Note: the PDK is modified. The flow below ran on IHP SG13G2 with a modified .lib file, in which the cells' delays, pin capacitances and power were randomly rescaled. The results are therefore not those of the original IHP SG13G2. The other PDK files (.lef, .gds, wire RC) are unchanged.

**src/rtl/loop_nest_scheduler_if.sv**
```systemverilog
// Handshake bundle between a pipeline controller and loop_nest_scheduler.
// Ports: start/extents/en (controller side), valid/idx/last/busy/done (scheduler).
interface loop_nest_scheduler_if #(
    parameter int WIDTH = 16,
    parameter int DEPTH = 3
);
    logic                   start;
    logic [DEPTH*WIDTH-1:0] extents;
    logic                   en;
    logic                   valid;
    logic [DEPTH*WIDTH-1:0] idx;
    logic                   last;
    logic                   busy;
    logic                   done;

    modport master (
        output start, extents, en,
        input  valid, idx, last, busy, done
    );

    modport slave (
        input  start, extents, en,
        output valid, idx, last, busy, done
    );
endinterface

```
**src/rtl/loop_nest_scheduler.sv**
```systemverilog
// DEPTH-level loop nest walker: one issue every II enabled cycles, mixed-radix idx.
// Ports: clk, rst (sync, active-low), bus (slave: start/extents/en in; valid/idx/last/busy/done out).
// Option: LOOP_NEST_SCHEDULER_RESTART_EN lets start in RUN abort and restart the nest.
module loop_nest_scheduler #(
    parameter int WIDTH = 16,
    parameter int DEPTH = 3,
    parameter int II    = 1
) (
    input  logic                 clk,
    input  logic                 rst,
    loop_nest_scheduler_if.slave bus
);
    localparam int CW = (II > 1) ? $clog2(II) : 1;

    typedef enum logic {IDLE, RUN} state_t;

    state_t state_q, state_d;

    logic [DEPTH-1:0][WIDTH-1:0] ext_q, ext_d;
    logic [DEPTH-1:0][WIDTH-1:0] idx_q, idx_d;
    logic [DEPTH-1:0][WIDTH-1:0] ext_in;
    logic [DEPTH-1:0][WIDTH-1:0] idx_inc;
    logic [DEPTH-1:0]            at_max;
    logic [CW-1:0]               cnt_q, cnt_d;
    logic                        done_q, done_d;
    logic                        issue;
    logic                        at_end;
    logic                        ext_zero;

    assign ext_in = bus.extents;

    // Mixed-radix increment: a level wraps and carries only when
    // every lower level is also at its final value.
    always_comb begin
        logic carry;
        carry    = 1'b1;
        ext_zero = 1'b0;
        at_max   = '0;
        idx_inc  = idx_q;
        for (int k = 0; k < DEPTH; k++) begin
            at_max[k] = (idx_q[k] == ext_q[k] - WIDTH'(1));
            if (carry) begin
                idx_inc[k] = at_max[k] ? '0 : idx_q[k] + WIDTH'(1);
            end
            carry = carry & at_max[k];
            if (ext_in[k] == '0) begin
                ext_zero = 1'b1;
            end
        end
    end

    assign at_end = &at_max;
    assign issue  = (state_q == RUN) && bus.en && (cnt_q == '0);

    assign bus.valid = issue;
    assign bus.last  = issue && at_end;
    assign bus.busy  = (state_q == RUN);
    assign bus.done  = done_q;
    assign bus.idx   = idx_q;

    always_comb begin
        state_d = state_q;
        ext_d   = ext_q;
        idx_d   = idx_q;
        cnt_d   = cnt_q;
        done_d  = 1'b0;
        unique case (state_q)
            IDLE: begin
                if (bus.start) begin
                    if (ext_zero) begin
                        done_d = 1'b1;
                    end else begin
                        ext_d   = ext_in;
                        idx_d   = '0;
                        cnt_d   = '0;
                        state_d = RUN;
                    end
                end
            end
            RUN: begin
                if (bus.en) begin
                    cnt_d = (cnt_q == CW'(II - 1)) ? '0 : cnt_q + CW'(1);
                    if (issue) begin
                        idx_d = idx_inc;
                        if (at_end) begin
                            state_d = IDLE;
                            done_d  = 1'b1;
                        end
                    end
                end
`ifdef LOOP_NEST_SCHEDULER_RESTART_EN
                // Restart overrides the normal advance, including a
                // coinciding last issue (which is still shown on valid).
                if (bus.start) begin
                    idx_d = '0;
                    cnt_d = '0;
                    if (ext_zero) begin
                        state_d = IDLE;
                        done_d  = 1'b1;
                    end else begin
                        state_d = RUN;
                        done_d  = 1'b0;
                        ext_d   = ext_in;
                    end
                end
`endif
            end
            default: state_d = IDLE;
        endcase
    end

    always_ff @(posedge clk) begin
        if (!rst) begin
            state_q <= IDLE;
            ext_q   <= '0;
            idx_q   <= '0;
            cnt_q   <= '0;
            done_q  <= 1'b0;
        end else begin
            state_q <= state_d;
            ext_q   <= ext_d;
            idx_q   <= idx_d;
            cnt_q   <= cnt_d;
            done_q  <= done_d;
        end
    end
endmodule

```
**src/flat_wrapper.sv**
```systemverilog
// flat-port wrapper written by rule: the top's interface ports become plain ports
module loop_nest_scheduler_flat 
#(
    parameter int WIDTH = 16,
    parameter int DEPTH = 3,
    parameter int II    = 1
)
  (clk, rst, bus_start, bus_extents, bus_en, bus_valid, bus_idx, bus_last, bus_busy, bus_done);
  loop_nest_scheduler_if #(.WIDTH(WIDTH), .DEPTH(DEPTH)) bus_i ();
  input  logic clk;
  input  logic rst;
  input wire logic [$bits(bus_i.start)-1:0] bus_start;
  input wire logic [$bits(bus_i.extents)-1:0] bus_extents;
  input wire logic [$bits(bus_i.en)-1:0] bus_en;
  output wire logic [$bits(bus_i.valid)-1:0] bus_valid;
  output wire logic [$bits(bus_i.idx)-1:0] bus_idx;
  output wire logic [$bits(bus_i.last)-1:0] bus_last;
  output wire logic [$bits(bus_i.busy)-1:0] bus_busy;
  output wire logic [$bits(bus_i.done)-1:0] bus_done;
  assign bus_i.start = bus_start;
  assign bus_i.extents = bus_extents;
  assign bus_i.en = bus_en;
  assign bus_valid = bus_i.valid;
  assign bus_idx = bus_i.idx;
  assign bus_last = bus_i.last;
  assign bus_busy = bus_i.busy;
  assign bus_done = bus_i.done;
  loop_nest_scheduler #(.WIDTH(WIDTH), .DEPTH(DEPTH), .II(II)) u_core (.clk(clk), .rst(rst), .bus(bus_i));
endmodule
```
**config.mk**
```make
export PLATFORM = ihp-sg13g2
export DESIGN_NAME = loop_nest_scheduler_flat
export DESIGN_NICKNAME = d
export VERILOG_FILES = /design/src/rtl/loop_nest_scheduler_if.sv /design/src/rtl/loop_nest_scheduler.sv /design/src/flat_wrapper.sv
export SDC_FILE = /design/constraint.sdc
export NUM_CORES = 1
export LEC_CHECK = 0
export BUFFER_PORTS_ARGS = -buffer_cell sg13g2_buf_2
export CORE_MARGIN = 30
export CORE_UTILIZATION = 58
export CTS_BUF_LIST = sg13g2_buf_2
export CTS_CLUSTER_SIZE = 6
export DETAILED_ROUTE_END_ITERATION = 8
export GPL_TIMING_DRIVEN = 1
export LIB_FILES = /design/modified/sg13g2_stdcell_typ_1p20V_25C.lib
export PLACE_DENSITY_LB_ADDON = 0.12
export SLEW_MARGIN = 20
export SYNTH_ARGS = -nofsm -noshare
export SYNTH_HDL_FRONTEND = slang
export SYNTH_SLANG_ARGS = --single-unit
export TNS_END_PERCENT = 10
```
**constraint.sdc**
```tcl
create_clock -name clk -period 3.1 [get_ports clk]
set_clock_uncertainty 0.05 [all_clocks]
set_input_delay 0.155 -clock clk [delete_from_list [all_inputs] [get_ports clk]]
set_output_delay 0.155 -clock clk [all_outputs]
set_load 0.02 [all_outputs]
```
**ihp-sg13g2_excerpts/config.mk**
```make
# Some lines of ihp-sg13g2/config.mk
# A value set with ?= is a default, which the design's own settings replace.
export DONT_USE_CELLS += \
sg13g2_lgcp_1 \
sg13g2_sighold \
sg13g2_slgcp_1 \
sg13g2_dfrbp_2
export IO_PLACER_V ?= Metal2
export IO_PLACER_H ?= Metal3
export CORE_MARGIN ?= 17.5
export PLACE_DENSITY ?= 0.65
export MIN_ROUTING_LAYER    ?= Metal2
export MAX_ROUTING_LAYER    ?= Metal5
```
**ihp-sg13g2_excerpts/tech.lef**
```lef
# Some lines of ihp-sg13g2/lef/sg13g2_tech.lef
LAYER Metal2
  TYPE ROUTING ;
  DIRECTION VERTICAL ;
  PITCH 0.48 ;
  WIDTH 0.20 ;
END Metal2
LAYER Metal3
  TYPE ROUTING ;
  DIRECTION HORIZONTAL ;
  PITCH 0.42 ;
  WIDTH 0.20 ;
END Metal3
LAYER Metal4
  TYPE ROUTING ;
  DIRECTION VERTICAL ;
  PITCH 0.48 ;
  WIDTH 0.20 ;
END Metal4
LAYER Metal5
  TYPE ROUTING ;
  DIRECTION HORIZONTAL ;
  PITCH 0.42 ;
  WIDTH 0.20 ;
END Metal5
# Some lines of ihp-sg13g2/lef/sg13g2_stdcell.lef
SITE CoreSite
  CLASS CORE ;
  SIZE 0.48 BY 3.78 ;
END CoreSite
```
**ihp-sg13g2_excerpts/setRC.tcl**
```tcl
# Some lines of ihp-sg13g2/setRC.tcl
# Resistance in kohm and capacitance in pF, per um of wire. Final timing uses extracted values instead.
set_layer_rc -layer Metal2 -resistance 2.53519E-03 -capacitance 1.69121E-04
set_layer_rc -layer Metal3 -resistance 1.54329E-03 -capacitance 1.82832E-04
set_layer_rc -layer Metal4 -resistance 6.31424E-04 -capacitance 1.66454E-04
set_layer_rc -layer Metal5 -resistance 6.84051E-04 -capacitance 8.57431E-05
set_wire_rc -signal -resistance 2.07259E-03 -capacitance 1.73072E-04
set_wire_rc -clock -resistance 2.48603E-03 -capacitance 1.44812E-04
```
**ihp-sg13g2_excerpts/modified/cells.lib**
```liberty
/* Modified .lib (not the original IHP SG13G2 values) */
/* Excerpt of the modified library that the flow read. It holds, for a selection of cell families,
   the type with the most total area after synthesis of run 1. It also covers part of the worst
   setup path after synthesis of run 1. Delay tables are given for some arcs of that path, cut to
   the rows and columns near its slews and loads. Of an arc's conditions, only those that set its
   delay on the path are kept. Further tables are examples, with their first few index points only.
   Other cells, attributes and tables are omitted. */
/* /design/modified/sg13g2_stdcell_typ_1p20V_25C.lib (modified) */
library (sg13g2_stdcell_typ_1p20V_25C) {
  delay_model : table_lookup;
  capacitive_load_unit (1,pf);
  leakage_power_unit : "1pW";
  time_unit : "1ns";
  voltage_unit : "1V";
  nom_voltage : 1.2;
  power_lut_template (POWER_7x7ds1) {
    variable_1 : input_transition_time;
    variable_2 : total_output_net_capacitance;
  }
  lu_table_template (TIMING_DELAY_7x7ds1) {
    variable_1 : input_net_transition;
    variable_2 : total_output_net_capacitance;
  }
  power_lut_template (passive_POWER_7x1ds1) {
    variable_1 : input_transition_time;
  }
  cell (sg13g2_a21oi_1) {
    area : 9.072;
    cell_leakage_power : 139.662;
    pin (Y) {
      direction : "output";
      function : "!((A1*A2)+B1)";
      internal_power () {
        related_pin : "B1";
        rise_power (POWER_7x7ds1) {
          index_1 ("0.0186, 0.0966, 0.174");
          index_2 ("0.001, 0.0234");
          values ( \
            "0.00163154, 0.00195706", \
            "0.00158829, 0.00177601", \
            "0.00170033, 0.00172032" \
          );
        }
      }
    }
    pin (A1) {
      direction : "input";
      capacitance : 0.00247141;
    }
    pin (A2) {
      direction : "input";
      capacitance : 0.00250058;
    }
    pin (B1) {
      direction : "input";
      capacitance : 0.0023602;
    }
  }
  cell (sg13g2_a221oi_1) {
    area : 14.5152;
    pin (Y) {
      direction : "output";
      function : "!((A1*A2)+(B1*B2)+C1)";
      timing () {
        related_pin : "C1";
        timing_sense : negative_unate;
        timing_type : combinational;
        when : "(!A1 * !A2 * B1 * !B2)";
        cell_rise (TIMING_DELAY_7x7ds1) {
          index_1 ("0.0186, 0.0966");
          index_2 ("0.001, 0.0234");
          values ( \
            "0.0693524, 0.259789", \
            "0.101726, 0.296605" \
          );
        }
      }
    }
    pin (A1) {
      direction : "input";
      capacitance : 0.00243257;
    }
    pin (A2) {
      direction : "input";
      capacitance : 0.00246203;
    }
    pin (B1) {
      direction : "input";
      capacitance : 0.00239811;
    }
    pin (B2) {
      direction : "input";
      capacitance : 0.00247688;
    }
    pin (C1) {
      direction : "input";
      capacitance : 0.00234184;
    }
  }
  cell (sg13g2_and2_1) {
    area : 9.072;
    cell_leakage_power : 147.243;
    pin (X) {
      direction : "output";
      function : "(A*B)";
    }
    pin (A) {
      direction : "input";
      capacitance : 0.0022883;
    }
    pin (B) {
      direction : "input";
      capacitance : 0.00228251;
    }
  }
  cell (sg13g2_and4_2) {
    area : 16.3296;
    pin (X) {
      direction : "output";
      function : "(A*B*C*D)";
      timing () {
        related_pin : "D";
        timing_sense : positive_unate;
        timing_type : combinational;
        cell_rise (TIMING_DELAY_7x7ds1) {
          index_1 ("0.0966, 0.174");
          index_2 ("0.001, 0.0468");
          values ( \
            "0.269342, 0.405416", \
            "0.299087, 0.436257" \
          );
        }
      }
    }
    pin (A) {
      direction : "input";
      capacitance : 0.0021363;
    }
    pin (B) {
      direction : "input";
      capacitance : 0.00224332;
    }
    pin (C) {
      direction : "input";
      capacitance : 0.00224135;
    }
    pin (D) {
      direction : "input";
      capacitance : 0.00224739;
    }
  }
  cell (sg13g2_buf_1) {
    area : 7.2576;
    cell_leakage_power : 145.618;
    pin (X) {
      direction : "output";
      function : "A";
    }
    pin (A) {
      direction : "input";
      capacitance : 0.00196915;
    }
  }
  cell (sg13g2_buf_8) {
    area : 23.5872;
    pin (X) {
      direction : "output";
      function : "A";
      timing () {
        related_pin : "A";
        timing_sense : positive_unate;
        timing_type : combinational;
        cell_fall (TIMING_DELAY_7x7ds1) {
          index_1 ("0.0186, 0.0966");
          index_2 ("0.001, 0.1872");
          values ( \
            "0.0933004, 0.190304", \
            "0.148293, 0.247087" \
          );
        }
      }
    }
    pin (A) {
      direction : "input";
      capacitance : 0.00745223;
    }
  }
  cell (sg13g2_dfrbpq_1) {
    area : 48.9888;
    cell_leakage_power : 490.095;
    pin (Q) {
      direction : "output";
      function : "IQ";
      timing () {
        related_pin : "CLK";
        timing_sense : non_unate;
        timing_type : rising_edge;
        cell_fall (TIMING_DELAY_7x7ds1) {
          index_1 ("0.0186, 0.0966");
          index_2 ("0.001, 0.0234, 0.039");
          values ( \
            "0.128057, 0.173568, 0.202297", \
            "0.159272, 0.204888, 0.23373" \
          );
        }
      }
    }
    pin (CLK) {
      direction : "input";
      capacitance : 0.00193878;
      internal_power () {
        rise_power (passive_POWER_7x1ds1) {
          index_1 ("0.0186, 0.0966");
          values ( \
            "0.0121515, 0.0117266" \
          );
        }
      }
    }
    pin (D) {
      direction : "input";
      capacitance : 0.000993734;
    }
    pin (RESET_B) {
      direction : "input";
      capacitance : 0.00356066;
    }
    ff (IQ,IQN) {
      clear : "RESET_B'";
      clocked_on : "CLK";
      next_state : "D";
    }
  }
  cell (sg13g2_inv_1) {
    area : 5.4432;
    cell_leakage_power : 78.124;
    pin (Y) {
      direction : "output";
      function : "!(A)";
      timing () {
        related_pin : "A";
        timing_sense : negative_unate;
        timing_type : combinational;
        cell_rise (TIMING_DELAY_7x7ds1) {
          index_1 ("0.0186, 0.0966");
          index_2 ("0.001, 0.0234");
          values ( \
            "0.0205647, 0.0848969", \
            "0.0398334, 0.127379" \
          );
        }
      }
    }
    pin (A) {
      direction : "input";
      capacitance : 0.00312552;
    }
  }
  cell (sg13g2_mux2_1) {
    area : 18.144;
    cell_leakage_power : 298.07;
    pin (X) {
      direction : "output";
      function : "(!S*A0)+(S*A1)";
      timing () {
        related_pin : "A0";
        timing_sense : positive_unate;
        timing_type : combinational;
        cell_rise (TIMING_DELAY_7x7ds1) {
          index_1 ("0.0186, 0.0966, 0.174");
          index_2 ("0.001, 0.0234");
          values ( \
            "0.0777625, 0.147273", \
            "0.112718, 0.182556", \
            "0.136505, 0.207222" \
          );
        }
      }
    }
    pin (A0) {
      direction : "input";
      capacitance : 0.002002;
    }
    pin (A1) {
      direction : "input";
      capacitance : 0.00207692;
    }
    pin (S) {
      direction : "input";
      capacitance : 0.00363622;
    }
  }
  cell (sg13g2_nand2_1) {
    area : 7.2576;
    cell_leakage_power : 104.807;
    pin (Y) {
      direction : "output";
      function : "!(A*B)";
      internal_power () {
        related_pin : "B";
        rise_power (POWER_7x7ds1) {
          index_1 ("0.0186, 0.0966");
          index_2 ("0.001, 0.0234");
          values ( \
            "0.00126598, 0.00136173", \
            "0.00116697, 0.00127338" \
          );
        }
      }
    }
    pin (A) {
      direction : "input";
      capacitance : 0.00291479;
    }
    pin (B) {
      direction : "input";
      capacitance : 0.0030079;
    }
  }
  cell (sg13g2_nand4_1) {
    area : 10.8864;
    pin (Y) {
      direction : "output";
      function : "!(A*B*C*D)";
      timing () {
        related_pin : "A";
        timing_sense : negative_unate;
        timing_type : combinational;
        cell_fall (TIMING_DELAY_7x7ds1) {
          index_1 ("0.0966, 0.174, 0.3294");
          index_2 ("0.001, 0.0234");
          values ( \
            "0.112433, 0.363826", \
            "0.137299, 0.408706", \
            "0.172888, 0.489812" \
          );
        }
      }
    }
    pin (A) {
      direction : "input";
      capacitance : 0.00289974;
    }
    pin (B) {
      direction : "input";
      capacitance : 0.00304044;
    }
    pin (C) {
      direction : "input";
      capacitance : 0.00305936;
    }
    pin (D) {
      direction : "input";
      capacitance : 0.00302933;
    }
  }
  cell (sg13g2_nor2_1) {
    area : 7.2576;
    cell_leakage_power : 101.996;
    pin (Y) {
      direction : "output";
      function : "!(A+B)";
    }
    pin (A) {
      direction : "input";
      capacitance : 0.0031319;
    }
    pin (B) {
      direction : "input";
      capacitance : 0.00300663;
    }
  }
  cell (sg13g2_nor4_2) {
    area : 21.7728;
    pin (Y) {
      direction : "output";
      function : "!(A+B+C+D)";
      timing () {
        related_pin : "A";
        timing_sense : negative_unate;
        timing_type : combinational;
        cell_rise (TIMING_DELAY_7x7ds1) {
          index_1 ("0.0186, 0.0966");
          index_2 ("0.001, 0.0468");
          values ( \
            "0.121212, 0.420864", \
            "0.148959, 0.449211" \
          );
        }
      }
    }
    pin (A) {
      direction : "input";
      capacitance : 0.00593165;
    }
    pin (B) {
      direction : "input";
      capacitance : 0.00588867;
    }
    pin (C) {
      direction : "input";
      capacitance : 0.00584222;
    }
    pin (D) {
      direction : "input";
      capacitance : 0.00569999;
    }
  }
  cell (sg13g2_o21ai_1) {
    area : 9.072;
    cell_leakage_power : 192.493;
    pin (Y) {
      direction : "output";
      function : "!((A1+A2)*B1)";
      timing () {
        related_pin : "A1";
        timing_sense : negative_unate;
        timing_type : combinational;
        cell_rise (TIMING_DELAY_7x7ds1) {
          index_1 ("0.0186, 0.0966, 0.174");
          index_2 ("0.001, 0.0234, 0.039");
          values ( \
            "0.0594889, 0.199028, 0.294576", \
            "0.08486, 0.227868, 0.323668", \
            "0.101357, 0.252551, 0.348701" \
          );
        }
      }
    }
    pin (A1) {
      direction : "input";
      capacitance : 0.0028321;
    }
    pin (A2) {
      direction : "input";
      capacitance : 0.0028061;
    }
    pin (B1) {
      direction : "input";
      capacitance : 0.00269609;
    }
  }
  cell (sg13g2_or4_1) {
    area : 14.5152;
    cell_leakage_power : 194.851;
    pin (X) {
      direction : "output";
      function : "(A+B+C+D)";
      timing () {
        related_pin : "A";
        timing_sense : positive_unate;
        timing_type : combinational;
        cell_fall (TIMING_DELAY_7x7ds1) {
          index_1 ("0.0186, 0.0966, 0.174");
          index_2 ("0.001, 0.0234");
          values ( \
            "0.160239, 0.235031", \
            "0.182759, 0.257532", \
            "0.199003, 0.274315" \
          );
        }
      }
    }
    pin (A) {
      direction : "input";
      capacitance : 0.00238082;
    }
    pin (B) {
      direction : "input";
      capacitance : 0.00229738;
    }
    pin (C) {
      direction : "input";
      capacitance : 0.00226724;
    }
    pin (D) {
      direction : "input";
      capacitance : 0.00219171;
    }
  }
  cell (sg13g2_tiehi) {
    area : 7.2576;
    cell_leakage_power : 58.0661;
    pin (L_HI) {
      direction : "output";
      function : "1";
    }
  }
  cell (sg13g2_xnor2_1) {
    area : 14.5152;
    pin (Y) {
      direction : "output";
      function : "!(A^B)";
      timing () {
        related_pin : "A";
        timing_sense : positive_unate;
        timing_type : combinational;
        when : "B";
        cell_fall (TIMING_DELAY_7x7ds1) {
          index_1 ("0.174, 0.3294");
          index_2 ("0.001, 0.0234");
          values ( \
            "0.17964, 0.314105", \
            "0.226098, 0.36206" \
          );
        }
      }
    }
    pin (A) {
      direction : "input";
      capacitance : 0.00404769;
    }
    pin (B) {
      direction : "input";
      capacitance : 0.00366358;
    }
  }
  cell (sg13g2_xor2_1) {
    area : 14.5152;
    cell_leakage_power : 147.854;
    pin (X) {
      direction : "output";
      function : "(A^B)";
    }
    pin (A) {
      direction : "input";
      capacitance : 0.00413659;
    }
    pin (B) {
      direction : "input";
      capacitance : 0.00369764;
    }
  }
}
```
Results with the modified .lib:
== Word level (Yosys, flattened, before mapping) ==
Cells that the tools add are included.
W data, S select, Z words.

* Word-level logic and storage cells: 71
* Bits in registers: 99
* Output and inout port bits: 52
* Input bits: 52

* $add $sub $neg: 7
* Muxes and demuxes: 30
* Bitwise logic cells: 4
* Reduce and logical (&&, ||, !) cells: 12
* Equality and inequality tests: 9

{| class="wikitable"
|+ Operator list
! operator !! number
|-
| $mux W48 || 4
|-
| $pmux W48 S2 || 1
|-
| $mux W16 || 5
|-
| $add A16 B1 Y16 const B || 3
|-
| $eq A16 B16 Y1 || 3
|-
| $logic_not A16 Y1 || 3
|-
| $sub A16 B1 Y16 const B || 3
|-
| $mux W1 || 17
|-
| $ne A2 B2 Y1 const B || 6
|-
| $reduce_and A5 Y1 || 2
|-
| $reduce_and A3 Y1 || 3
|-
| $pmux W1 S2 || 3
|-
| $reduce_and A4 Y1 || 1
|-
| $logic_and A1 B1 Y1 || 3
|-
| $not A1 Y1 || 3
|-
| $add A1 B1 Y1 const B || 1
|-
| $and A1 B1 Y1 || 1
|}

== Longest topological paths before layout ==
Gate-level depths: netlist of run 1.

* Depth after elaboration: 7
* Depth in mapped cells: 13
* Depth with buffers taken out: 8

== Worst setup path after synthesis of run 1 ==
Ideal clock, no wire load.

* Kind: register to register
* Start point: register u_core.ext_q[0] (netlist name)
* End point: register u_core.idx_q, in the netlist u_core.bus.idx[40]
* Required time: 2.945 ns
* Arrival time: 2.033 ns
* Stages on the path, launching flop included: 12
* Path buffers: 3
* Setup slack: 0.913 ns
* Clock period less this slack: 2.187 ns
* Setup time: 0.105 ns
* Cells stage by stage: dfrbpq_1 -> buf_16 -> nor4_2 -> nand4_1 -> xnor2_1 -> a221oi_1 -> and4_2 -> nand3_1 -> buf_4 -> buf_8 -> or4_1 -> nand3_1

* Word-level cells in the longest chain between the ends: 5

{| class="wikitable"
|+ Ends and longest elaborated chain
! what !! line !! source
|-
| start, declared || loop_nest_scheduler.sv:19 || <nowiki>logic [DEPTH-1:0][WIDTH-1:0] ext_q, ext_d;</nowiki>
|-
| start signal, assigned || loop_nest_scheduler.sv:121 || <nowiki>ext_q <= ext_d;</nowiki>
|-
| $sub A16 B1 Y16 || loop_nest_scheduler.sv:41 || <nowiki>at_max[k] = (idx_q[k] == ext_q[k] - WIDTH'(1));</nowiki>
|-
| $eq A16 B16 Y1 || loop_nest_scheduler.sv:41 ||
|-
| $and A1 B1 Y1 || loop_nest_scheduler.sv:45 || <nowiki>carry = carry & at_max[k];</nowiki>
|-
| $ne A2 B2 Y1 (no line) || -- ||
|-
| $reduce_and A5 Y1 (no line) || -- ||
|-
| end signal, assigned || loop_nest_scheduler.sv:122 || <nowiki>idx_q <= idx_d;</nowiki>
|-
| end, declared || loop_nest_scheduler.sv:20 || <nowiki>logic [DEPTH-1:0][WIDTH-1:0] idx_q, idx_d;</nowiki>
|}

No other way between the ends.
A chain may end at the register's enable or synchronous reset.

== Worst setup path after layout of run 1 ==
* Start point: input port bus_extents[16]
* End point: register u_core.ext_q[1] (netlist name)

* Word-level cells in the longest chain between the ends: 5

{| class="wikitable"
|+ Ends and longest elaborated chain
! what !! line !! source
|-
| start, declared || flat_wrapper.sv:13 || <nowiki>input wire logic [$bits(bus_i.extents)-1:0] bus_extents;</nowiki>
|-
| $logic_not A16 Y1 || loop_nest_scheduler.sv:46 || <nowiki>if (ext_in[k] == '0) begin</nowiki>
|-
| $mux W1 (2 in a row) || loop_nest_scheduler.sv:46 ||
|-
| $not A1 Y1 (no line) || -- ||
|-
| $reduce_and A3 Y1 (no line) || -- ||
|}

No other way between the ends.

== Cells and area after synthesis of run 1, for the excerpt's cell types ==
{| class="wikitable"
|+ Cells by type
! cell type !! number !! area of all instances (µm²)
|-
| dfrbpq_1 || 98 || 4,800.9
|-
| nand2_1 || 152 || 1,103.2
|-
| a21oi_1 || 69 || 626.0
|-
| buf_1 || 66 || 479.0
|-
| nand4_1 || 43 || 468.1
|-
| xor2_1 || 28 || 406.4
|-
| buf_8 || 17 || 401.0
|-
| xnor2_1 || 26 || 377.4
|-
| nor2_1 || 46 || 333.8
|-
| o21ai_1 || 30 || 272.2
|-
| or4_1 || 16 || 232.2
|-
| and2_1 || 25 || 226.8
|-
| mux2_1 || 9 || 163.3
|-
| a221oi_1 || 11 || 159.7
|-
| inv_1 || 26 || 141.5
|-
| nor4_2 || 4 || 87.1
|-
| and4_2 || 3 || 49.0
|-
| tiehi || 1 || 7.3
|-
| types not in the excerpt (21) || 232 || 2,464.9
|-
| all cells || 902 || 12,799.8
|}

== Cell delays on the worst setup path before layout of run 1 ==
Ideal clock, no wire load.

* Kind: register to register
* Launch clock arrival: 0.0000 ns

{| class="wikitable"
|+ Arc by arc
! cell type !! arc !! edge in and out !! slew at the input (ns) !! load (pF) !! arc delay (ns) !! output arrival (ns)
|-
| dfrbpq_1 || CLK -> Q || rise -> fall || 0.0000 || 0.0146 || 0.1482 || 0.1482
|-
| buf_16 || A -> X || fall -> fall || 0.0444 || 0.0220 || 0.1171 || 0.2653
|-
| nor4_2 || A -> Y || fall -> rise || 0.0311 || 0.0156 || 0.2209 || 0.4862
|-
| nand4_1 || A -> Y || rise -> fall || 0.2082 || 0.0088 || 0.2430 || 0.7292
|-
| xnor2_1 || A -> Y || fall -> fall || 0.2120 || 0.0046 || 0.2124 || 0.9416
|-
| a221oi_1 || C1 -> Y || fall -> rise || 0.0918 || 0.0054 || 0.1384 || 1.0800
|-
| and4_2 || D -> X || rise -> rise || 0.1576 || 0.0119 || 0.3255 || 1.4055
|-
| nand3_1 || A -> Y || rise -> fall || 0.0827 || 0.0031 || 0.1059 || 1.5114
|-
| buf_4 || A -> X || fall -> fall || 0.0828 || 0.0265 || 0.1645 || 1.6760
|-
| buf_8 || A -> X || fall -> fall || 0.0545 || 0.0274 || 0.1324 || 1.8084
|-
| or4_1 || A -> X || fall -> fall || 0.0399 || 0.0029 || 0.1727 || 1.9811
|-
| nand3_1 || C -> Y || fall -> rise || 0.0360 || 0.0010 || 0.0514 || 2.0326
|}

* Arrival time: 2.0326 ns
* Required time: 2.9452 ns
* Setup slack: 0.9126 ns

Results with the modified .lib:
==> results of run 1 <==
[final timing paths]
kind                    start            endpoint  slack, ns  cells after the start
max           bus_extents[16]     u_core.ext_q[1]       0.32                     11
min                    bus_en   u_core.bus.idx[0]       0.07                      5
max reg2reg   u_core.ext_q[1]  u_core.bus.idx[38]       0.41                     11
min reg2reg  u_core.ext_q[31]    u_core.ext_q[31]       0.25                      2
[cells in the final DEF (no fill, tap or decap), types with 28 or more instances in the layout]
| cell type | instances |
|---|---|
| nand2_1 | 152 |
| buf_2 | 137 |
| dfrbpq_1 | 98 |
| tiehi | 98 |
| a21oi_1 | 69 |
| buf_1 | 62 |
| dlygate4sd3_1 | 53 |
| nor2_1 | 46 |
| nand4_1 | 43 |
| nand3_1 | 42 |
| nor2b_1 | 32 |
| o21ai_1 | 30 |
| nand2b_1 | 29 |
| xor2_1 | 28 |
[power breakdown]
group	switching (W)	internal (W)
registers	0.0000333	0.00190
clock network	0.000239	0.000233
logic	0.000200	0.000175
total	0.000473	0.00231
[through the flow]
stage | power, W | setup slack, ns | util
finish | 0.00278 | 0.320 | 0.684
global route | 0.00289 | 0.0755 | 0.684
CTS | 0.00279 | 0.0702 | 0.681
detailed placement | 0.00231 | 0.267 | 0.629
global placement | 0.00230 | 0.394 | 0.629
floorplan | 0.00223 | 0.913 | -
[kinds of logic after synthesis]
family	count (synthesis)	share of synthesized area
AO/OA/AOI/OAI	136	0.105
XOR/XNOR	54	0.0612
buffers and inverters	124	0.0991
flip-flops	98	0.375
multiplexers	9	0.0128
other	1	0.000567
AND/OR/NAND/NOR	480	0.346
[routing by layer]
layer / track usage / vias up / share of wire
Metal1: - / 3556 / -
Metal3: 0.145 / 162 / 0.48
Metal5: 0 / - / 0.0015
Metal2: 0.202 / 3013 / 0.48
Metal4: 0.00124 / 7 / 0.036
[registers in the layout (all words and copies together), names as in the netlist]
signal and cells:
u_core.bus.busy 1, u_core.bus.done 1, u_core.ext_q 48, u_core.bus.idx 48
[what timing repair did]
item	4_1_cts	5_1_grt
hold endpoints to repair	57	0
setup endpoints to repair	0	6
hold buffers	53	0
gates resized for setup	0	2
setup buffers	0	5
[area by class of cell]
cell class              instances  area [um2]  share of cell area
multi-input cells             679        6740               0.451
flip-flops and latches         98        4800               0.321
repair buffers                221        2280               0.152
tie cells                      98         711              0.0476
clock buffers                  31         281              0.0188
inverters                      26         142             0.00946
[worst reg2reg max path: stages, from the launching register on]
cell      delay (ns)
dfrbpq_1        0.22
nor4_2          0.29
nand4_1         0.30
xnor2_1         0.24
a221oi_1        0.17
and4_2          0.35
nand3_1         0.12
buf_2           0.20
buf_1           0.17
buf_1           0.20
or4_1           0.19
nand3_1         0.06
==> impl_metrics.yaml, run 1 <==
job:
  drv_cap: 0
clock_network:
  cts.sink_count: 98
  cts.clk_slew.worst_paths_ns: 0.11
  htreeDepth: 4
  clockRootBuffer: "buf_2"
  cts_buffers: 17
  clockBufferDepth: 2
  clock_latency_ns: 0.55
  cts_tree: "done"
global_route:
  grt_pass1_wl_mm: 42.9
  antenna_found_initial: 0
  grt_max_degree: 17
  grt_usage: 0.0858
  grt-ovfl-total: 0
  grt_pass1_vias: 6820
placement:
  port_buffers: 103
  place_hpwl_mm: 21.9
  globalplace.congestion: 0.554
  dp.cells: 1064
  place_area_um2: 13700
sta:
  rsz0062_at_grt: "false"
  fmax_ghz: 0.360
  final.setup.tns_ns: 0
  fin_crit_sh: 0.897
  worst_pin_slew_ns: 0.564
  setup_violations: 0
  drv_fanout: 1
  hold_viol_final: 0
  slew_headroom: 0.775
  holdWs_ns: 0.0657
  slew_violations: 0
  fin_crit_ns: 2.78
critical_path:
  max_stage_delay_ns: 0.53
  cp-start-kind: "input pin"
  crit_path_end_kind: "register"
  crit_top_cell: "buf_1"
  cp_data_required_time_ns: 3.50
  worstPathArrival_ns: 3.18
  crit_type: "input pin to register"
  crit_path_cell_trace: "dlygate4sd3_1 -> buf_2 -> nor4_1 -> nand4_1 -> nand4_1 -> buf_1 -> buf_1 -> buf_1 -> buf_1 -> nand2_1 -> a21oi_1"
  crit_buf_inv: 6
  worstPathMaxFanout: 8
  crit_slowest_cell: "dlygate4sd3_1"
  path_delay_family: "buffers and inverters"
synth:
  yosys.area.top_type_share: 0.375
  ys_top_cells_by_count: "nand2_1, dfrbpq_1, a21oi_1"
  ys.flop_type: "dfrbpq_1"
  ys_seq_elements: 98
  seq_area_frac_synth: 0.375
  synth.area.top_cells: "dfrbpq_1, nand2_1, a21oi_1"
  synth_area_um2: 12800
  yosysMostFrequentCell: "nand2_1"
  synth.largest_area_cell: "dfrbpq_1"
  synth_area_per_cell_um2: 14.2
  ys_warn_count: 1
  syn-instance-count: 902
  synth.distinct_cells: 39
routing:
  vias: 6738
  metal3_length_mm: 13.2
  drtAntennaViolNets: 0
  first_pass_iters: 5
  metal4_length_mm: 1.00
  routed_via_density: 5.84
  wl_metal2_mm: 13.4
  drc: 0
  drtIter0Drc: 375
  avgRoutedWirePerCell_um: 24.0
  routed_wirelength_mm: 27.7
cells_and_area:
  nNetsFinal: 1193
  nFillCells: 1127
  area_delta_synth_final_pct: 16.8
  antenna_cells: 0
  finalNonFillerCells: 1153
  layout-drive-gt1-share: 0.135
  postLayoutCellArea_um2: 15000
floorplan:
  core_um2: 21900
  initial_core_util: 0.585
  die_h_um: 209
  fp-row-count: 39
  pin_count: 104
  taps: 0
  die_w_um: 209
  dieArea_um2: 43500
outcome:
  violations: "max-fanout violations"
  outcome: "finished, violations left"
power_and_ir_drop:
  powerDensity_nw_per_um2: 186
  vdd_drop_max_v: 0.00665
  p_leak_nw: 531
min_path:
  hold_path_class: "input pin to register"
No activity file was read; power rests on OpenSTA's default activity.
==> inputs of run 2 (changes only) <==
ABC_AREA = 1   (was unset)
CAP_MARGIN = 40   (was unset)
Results with the modified .lib:
==> run 2 against run 1 <==
The run still ends with max-fanout violations unresolved; first-iteration DRC count fell by 4.5%; synthesized area is 9.7% lower; sequential cell count unchanged; synthesized cell count fell by 0.44%; sequential share of layout area is 0.59 points higher; die area is 7.0% lower; sequential power grew 3%; register-to-register slack lost 0.23 ns.
==> impl_metrics.yaml, run 2 <==
power_and_ir_drop:
  power_frac_seq: 0.677
  p_sw_w: 0.000562
  power.internal_w: 0.00240
  p_total_w: 0.00296
  p_leak_nw: 420
  p_clk_frac: 0.157
  vdd_drop_max_v: 0.00305
  powerDensity_nw_per_um2: 201
  combPwrFrac: 0.166
  p_sw_frac: 0.190
clock_network:
  cts_buffers: 17
  cts_tree: "done"
  clockBufferDepth: 2
  clockRootBuffer: "buf_2"
  cts.sink_count: 98
  htreeDepth: 4
  cts.clk_slew.worst_paths_ns: 0.11
  clock_latency_ns: 0.53
sta:
  fmax_ghz: 0.330
  worst_pin_slew_ns: 0.316
  drv_fanout: 1
  slew_violations: 0
  rsz0062_at_grt: "true"
  slew_headroom: 0.874
  fin_crit_sh: 0.979
  hold_viol_final: 0
  setup_violations: 0
  fin_crit_ns: 3.03
placement:
  place_area_um2: 13200
  globalplace.congestion: 0.540
  port_buffers: 103
  place_hpwl_mm: 19.5
synth:
  seq_area_frac_synth: 0.415
  synth_comb_area_leader: "simple AND/OR/NAND/NOR gates"
  synth_mux_area_frac: 0
  synth_area_um2: 11600
  synth.distinct_cells: 32
  ys.flop_type: "dfrbpq_1"
  ys_seq_elements: 98
  yosys.area.top_type_share: 0.415
  ys_warn_count: 1
  ys_top_cells_by_count: "nor2_1, o21ai_1, inv_1"
  syn-instance-count: 898
  synth_xor_area_frac: 0.0402
  synth.area.top_cells: "dfrbpq_1, nor2_1, o21ai_1"
  synth_area_per_cell_um2: 12.9
  yosysMostFrequentCell: "nor2_1"
  yosys.area_share.simple: 0.276
  synth-compound-area-share: 0.173
  synth.largest_area_cell: "dfrbpq_1"
critical_path:
  worstPathMaxFanout: 3
  crit_path_cell_trace: "nor2_2 -> nand3_1 -> nor4_2 -> nand3_1 -> buf_1 -> nor4_2 -> buf_1 -> nor2_1 -> xnor2_1 -> nor2_1 -> nand3_1 -> nor2_2 -> inv_2 -> nor2_2 -> buf_8"
  crit_path_end_kind: "output port"
  cp_data_required_time_ns: 2.89
  max_stage_delay_ns: 0.25
  crit_type: "register to output port"
  worstRegToRegCells: 17
  cp-start-kind: "register"
  worstPathArrival_ns: 2.83
  crit_slowest_cell: "nor4_2"
routing:
  routed_wirelength_mm: 25.5
  drtAntennaViolNets: 0
  routed_via_density: 5.38
  drtIter0Drc: 358
  avgRoutedWirePerCell_um: 20.8
  vias: 6611
  first_pass_iters: 5
  drc: 0
global_route:
  grt_pass1_vias: 6116
  grt_pass1_wl_mm: 38.8
  grt_max_degree: 17
  antenna_found_initial: 0
  grt-ovfl-total: 0
  grt_usage: 0.0840
outcome:
  outcome: "finished, violations left"
  violations: "max-fanout violations"
floorplan:
  die_h_um: 201
  initial_core_util: 0.587
  fp-row-count: 37
  taps: 0
  core_um2: 19700
  dieArea_um2: 40500
  die_w_um: 201
  pin_count: 104
cells_and_area:
  nFillCells: 937
  layout-drive-gt1-share: 0.177
  area_delta_synth_final_pct: 27.4
  postLayoutCellArea_um2: 14700
  layout_common_cells: "nor2_1, buf_2, o21ai_1, inv_1, tiehi"
  nNetsFinal: 1268
  final_common_cell: "nor2_1"
  antenna_cells: 0
min_path:
  whs_path_depth: 10
  hold_path_class: "input pin to register"
job:
  drv_cap: 0
==> run 2: per-layer routing <==
metal | wire length (um) | share of wire | vias to the layer above | track usage
Metal5 | 0 | 0 | - | 0
Metal4 | 1600 | 0.063 | 0 | 0.00601
Metal3 | 10100 | 0.39 | 221 | 0.121
Metal2 | 13900 | 0.54 | 2855 | 0.221
Metal1 | - | - | 3535 | -
==> run 2: worst max-delay path, delay by kind of cell, from the launching register on <==
kind	cells	cell delay, ns
and+or+nand+nor	10	1.44
buffers and inverters	4	0.56
DFF	1	0.18
xor gates and xnor gates	1	0.12
==> run 2: cells by family after synthesis <==
kind of cell / Yosys count
and+or+nand+nor: 378
AOI/OAI and AO/OA: 220
buffers and inverters: 169
DFF: 98
xor gates and xnor gates: 32
other: 1
==> run 2: what timing repair did <==
item / CTS / global route
setup endpoints to repair: 1 / 40
resized for setup: 7 / 29
hold endpoints to repair: 52 / 0
pin swaps: 10 / 29
setup buffers: 12 / 24
hold buffers: 52 / 0
==> run 2: power groups by stage <==
stage          Sequential [W]  Clock (W)  Combinational [W]
6_report              0.00200   0.000466           0.000490
5_1_grt               0.00201   0.000524           0.000545
4_1_cts               0.00200   0.000477           0.000460
3_5_place_dp          0.00205          0           0.000400
3_3_place_gp          0.00205          0           0.000389
2_1_floorplan         0.00205          0           0.000273
==> run 2: through the flow <==
stage / setup TNS, ns / cells / utilization / hold WS, ns / worst slack, ns
final: 0 / 1228 / 0.748 / 0.181 / 0.0664
after detailed placement: 0 / 1109 / 0.671 / 0.210 / 0.250
after global routing: -0.625 / 1228 / 0.748 / 0.123 / -0.206
after CTS: 0 / 1204 / 0.735 / 0.152 / 0.0191
after global placement: 0 / 1109 / 0.671 / 0.212 / 0.387
after floorplan: 0 / 995 / - / 0.196 / 0.618
==> run 2: cell type report <==
class	count	area [um2]	share of cell area
Inverter	133	738	0.0502
Tie cell	98	711	0.0483
Multi-Input combinational cell	630	5750	0.391
Timing Repair Buffer	238	2430	0.165
Clock buffer	31	281	0.0191
Sequential cell	98	4810	0.327
==> run 2: final timing paths <==
| kind | startpoint | to | slack (ns) |
|---|---|---|---|
| hold / removal | bus_en | u_core.bus.done | 0.18 |
| setup / recovery | u_core.ext_q[0] | bus_last | 0.07 |
| setup reg to reg | u_core.ext_q[0] | u_core.bus.idx[46] | 0.18 |
| hold reg to reg | u_core.ext_q[3] | u_core.ext_q[3] | 0.24 |
==> inputs of run 3 (changes only) <==
CORE_ASPECT_RATIO = 1.2   (was unset)
Results with the modified .lib:
==> run 3 against run 2 <==
The flow finishes with violations (max-fanout violations, negative setup slack); wire length up 1.9%; clock-buffer cell count unchanged; global-route usage up 0.13 points; worst hold slack better by 0.057 ns; register-to-register slack worse by 0.19 ns; die area up 0.18%; core utilization up 0.92 points; clock power about the same; total power down 0.15%; first-iteration DRC count up 11%; critical path type is now register to register; highest routed layer is now Metal5.
==> impl_metrics.yaml, run 3 (synthesized netlist as in run 2, its figures left out) <==
routing:
  first_pass_iters: 4
  metal3_length_mm: 10.4
  avgRoutedWirePerCell_um: 21.3
  vias: 6662
  top_layer_used: "Metal5"
  wl_metal2_mm: 14.6
  drtIter0Drc: 397
  drtAntennaViolNets: 0
  routed_via_density: 5.45
  metal4_length_mm: 1.09
  routed_wirelength_mm: 26.0
  drc: 0
global_route:
  grt_pass1_vias: 6268
  grt_usage: 0.0853
  antenna_found_initial: 0
  grt-ovfl-total: 0
  grt_pass1_wl_mm: 40.3
  grt_max_degree: 17
sta:
  fin_crit_ns: 3.11
  rsz0062_at_grt: "true"
  final.setup.tns_ns: -0.00848
  holdWs_ns: 0.238
  fmax_ghz: 0.322
  drv_fanout: 1
  slew_violations: 0
  slew_headroom: 0.859
  fin_ws_ns: -0.00848
  fin_crit_sh: 1.00
  worst_pin_slew_ns: 0.353
  setup_violations: 1
  hold_viol_final: 0
placement:
  place_hpwl_mm: 19.6
  globalplace.congestion: 0.547
  port_buffers: 103
  dp.cells: 1108
cells_and_area:
  nFillCells: 925
  final_common_cell: "nor2_1"
  layout-drive-gt1-share: 0.171
  nNetsFinal: 1262
  regArea_um2: 4810
  layout_common_cells: "nor2_1, buf_2, o21ai_1, inv_1, tiehi"
  fin_util: 0.758
  finalNonFillerCells: 1222
  antenna_cells: 0
  multi_input_area_um2: 5780
  area_delta_synth_final_pct: 27.1
critical_path:
  crit_type: "register to register"
  crit_top_cell: "buf_1"
  crit_path_cell_trace: "inv_1 -> nand3_1 -> nor4_2 -> nand3_1 -> buf_2 -> nor4_2 -> nand3_1 -> buf_1 -> o21ai_1 -> buf_1 -> o21ai_1 -> o21ai_1 -> nor3_2 -> nand2_2 -> buf_1 -> buf_1 -> buf_1 -> buf_1 -> buf_1 -> buf_1 -> o21ai_1 -> a21oi_1"
  worst_r2r_endpoint: "u_core.bus.busy"
  cp_data_required_time_ns: 3.46
  crit_path_end_kind: "register"
  rr_startpoint: "u_core.ext_q[34]"
  crit_buf_inv: 10
  cp-start-kind: "register"
  reg2reg_slack_ns: -0.008
  worstPathArrival_ns: 3.47
  path_delay_family: "buffers and inverters"
  crit_slowest_cell: "nand3_1"
  worstPathMaxFanout: 4
  max_stage_delay_ns: 0.26
  worstRegToRegCells: 22
min_path:
  hold_start: "u_core.ext_q[3]"
  hold_path_class: "register to register"
  whs_path_depth: 2
  whs_endpoint: "u_core.ext_q[3]"
floorplan:
  die_w_um: 189
  dieArea_um2: 40500
  die_h_um: 215
  taps: 0
  pin_count: 104
  initial_core_util: 0.596
  core_um2: 19400
  fp-row-count: 40
power_and_ir_drop:
  p_total_w: 0.00295
  powerDensity_nw_per_um2: 201
  p_leak_nw: 404
  vdd_drop_max_v: 0.00558
clock_network:
  cts.clk_slew.worst_paths_ns: 0.11
  cts_tree: "done"
  clockRootBuffer: "buf_2"
  htreeDepth: 4
  clockBufferDepth: 2
  clock_latency_ns: 0.51
  cts.sink_count: 98
  cts_buffers: 17
outcome:
  violations: "max-fanout violations, negative setup slack"
  outcome: "finished, violations left"
job:
  drv_cap: 0
[run 3: worst max path at each step]
stage                           from                  to  slack, ns  cells after the start
finish              u_core.ext_q[34]     u_core.bus.busy     -0.008                     22
global route        u_core.ext_q[34]            bus_last      -0.37                     16
CTS                 u_core.ext_q[33]            bus_last      -0.02                     14
detailed placement   u_core.ext_q[0]  u_core.bus.idx[24]       0.17                     16
global placement     u_core.ext_q[1]  u_core.bus.idx[23]       0.30                     16
floorplan            u_core.ext_q[1]  u_core.bus.idx[47]       0.62                     20
[run 3: power breakdown]
part	switching (W)	total [W]	internal (W)
clock	0.000237	0.000469	0.000232
combinational	0.000280	0.000483	0.000203
sequential	0.0000507	0.00200	0.00195
total	0.000567	0.00295	0.00239
[run 3: area by class of cell]
cell class	count	share of cell area
flip-flops and latches	98	0.327
multi-input cells	630	0.394
tie cells	98	0.0484
clock buffers	31	0.0192
repair buffers	232	0.161
inverters	133	0.0500
[run 3: worst min-delay path: stages, from the launching register on]
cell,delay [ns]
dfrbpq_1,0.18
inv_1,0.04
a21oi_1,0.06
[run 3: metrics by stage]
| step | instance area (um2) | worst slack (ns) |
|---|---|---|
| after CTS | 14500 | -0.0197 |
| after floorplan | 12300 | 0.618 |
| final | 14700 | -0.00848 |
| after global placement | 13200 | 0.304 |
| after detailed placement | 13200 | 0.174 |
| after global routing | 14700 | -0.371 |
[run 3: routing by layer]
layer | global-route usage | vias to the layer above
Metal5 | 0 | -
Metal4 | 0 | 2
Metal3 | 0.120 | 208
Metal2 | 0.235 | 2941
Metal1 | - | 3511
[run 3: repair_timing]
action                                  4_1_cts  5_1_grt
pin swaps                                    13       23
hold endpoints to repair                     50        0
hold buffers                                 50        0
endpoints found under the setup margin        1       43
resized for setup                             8       24
setup buffers                                26        8
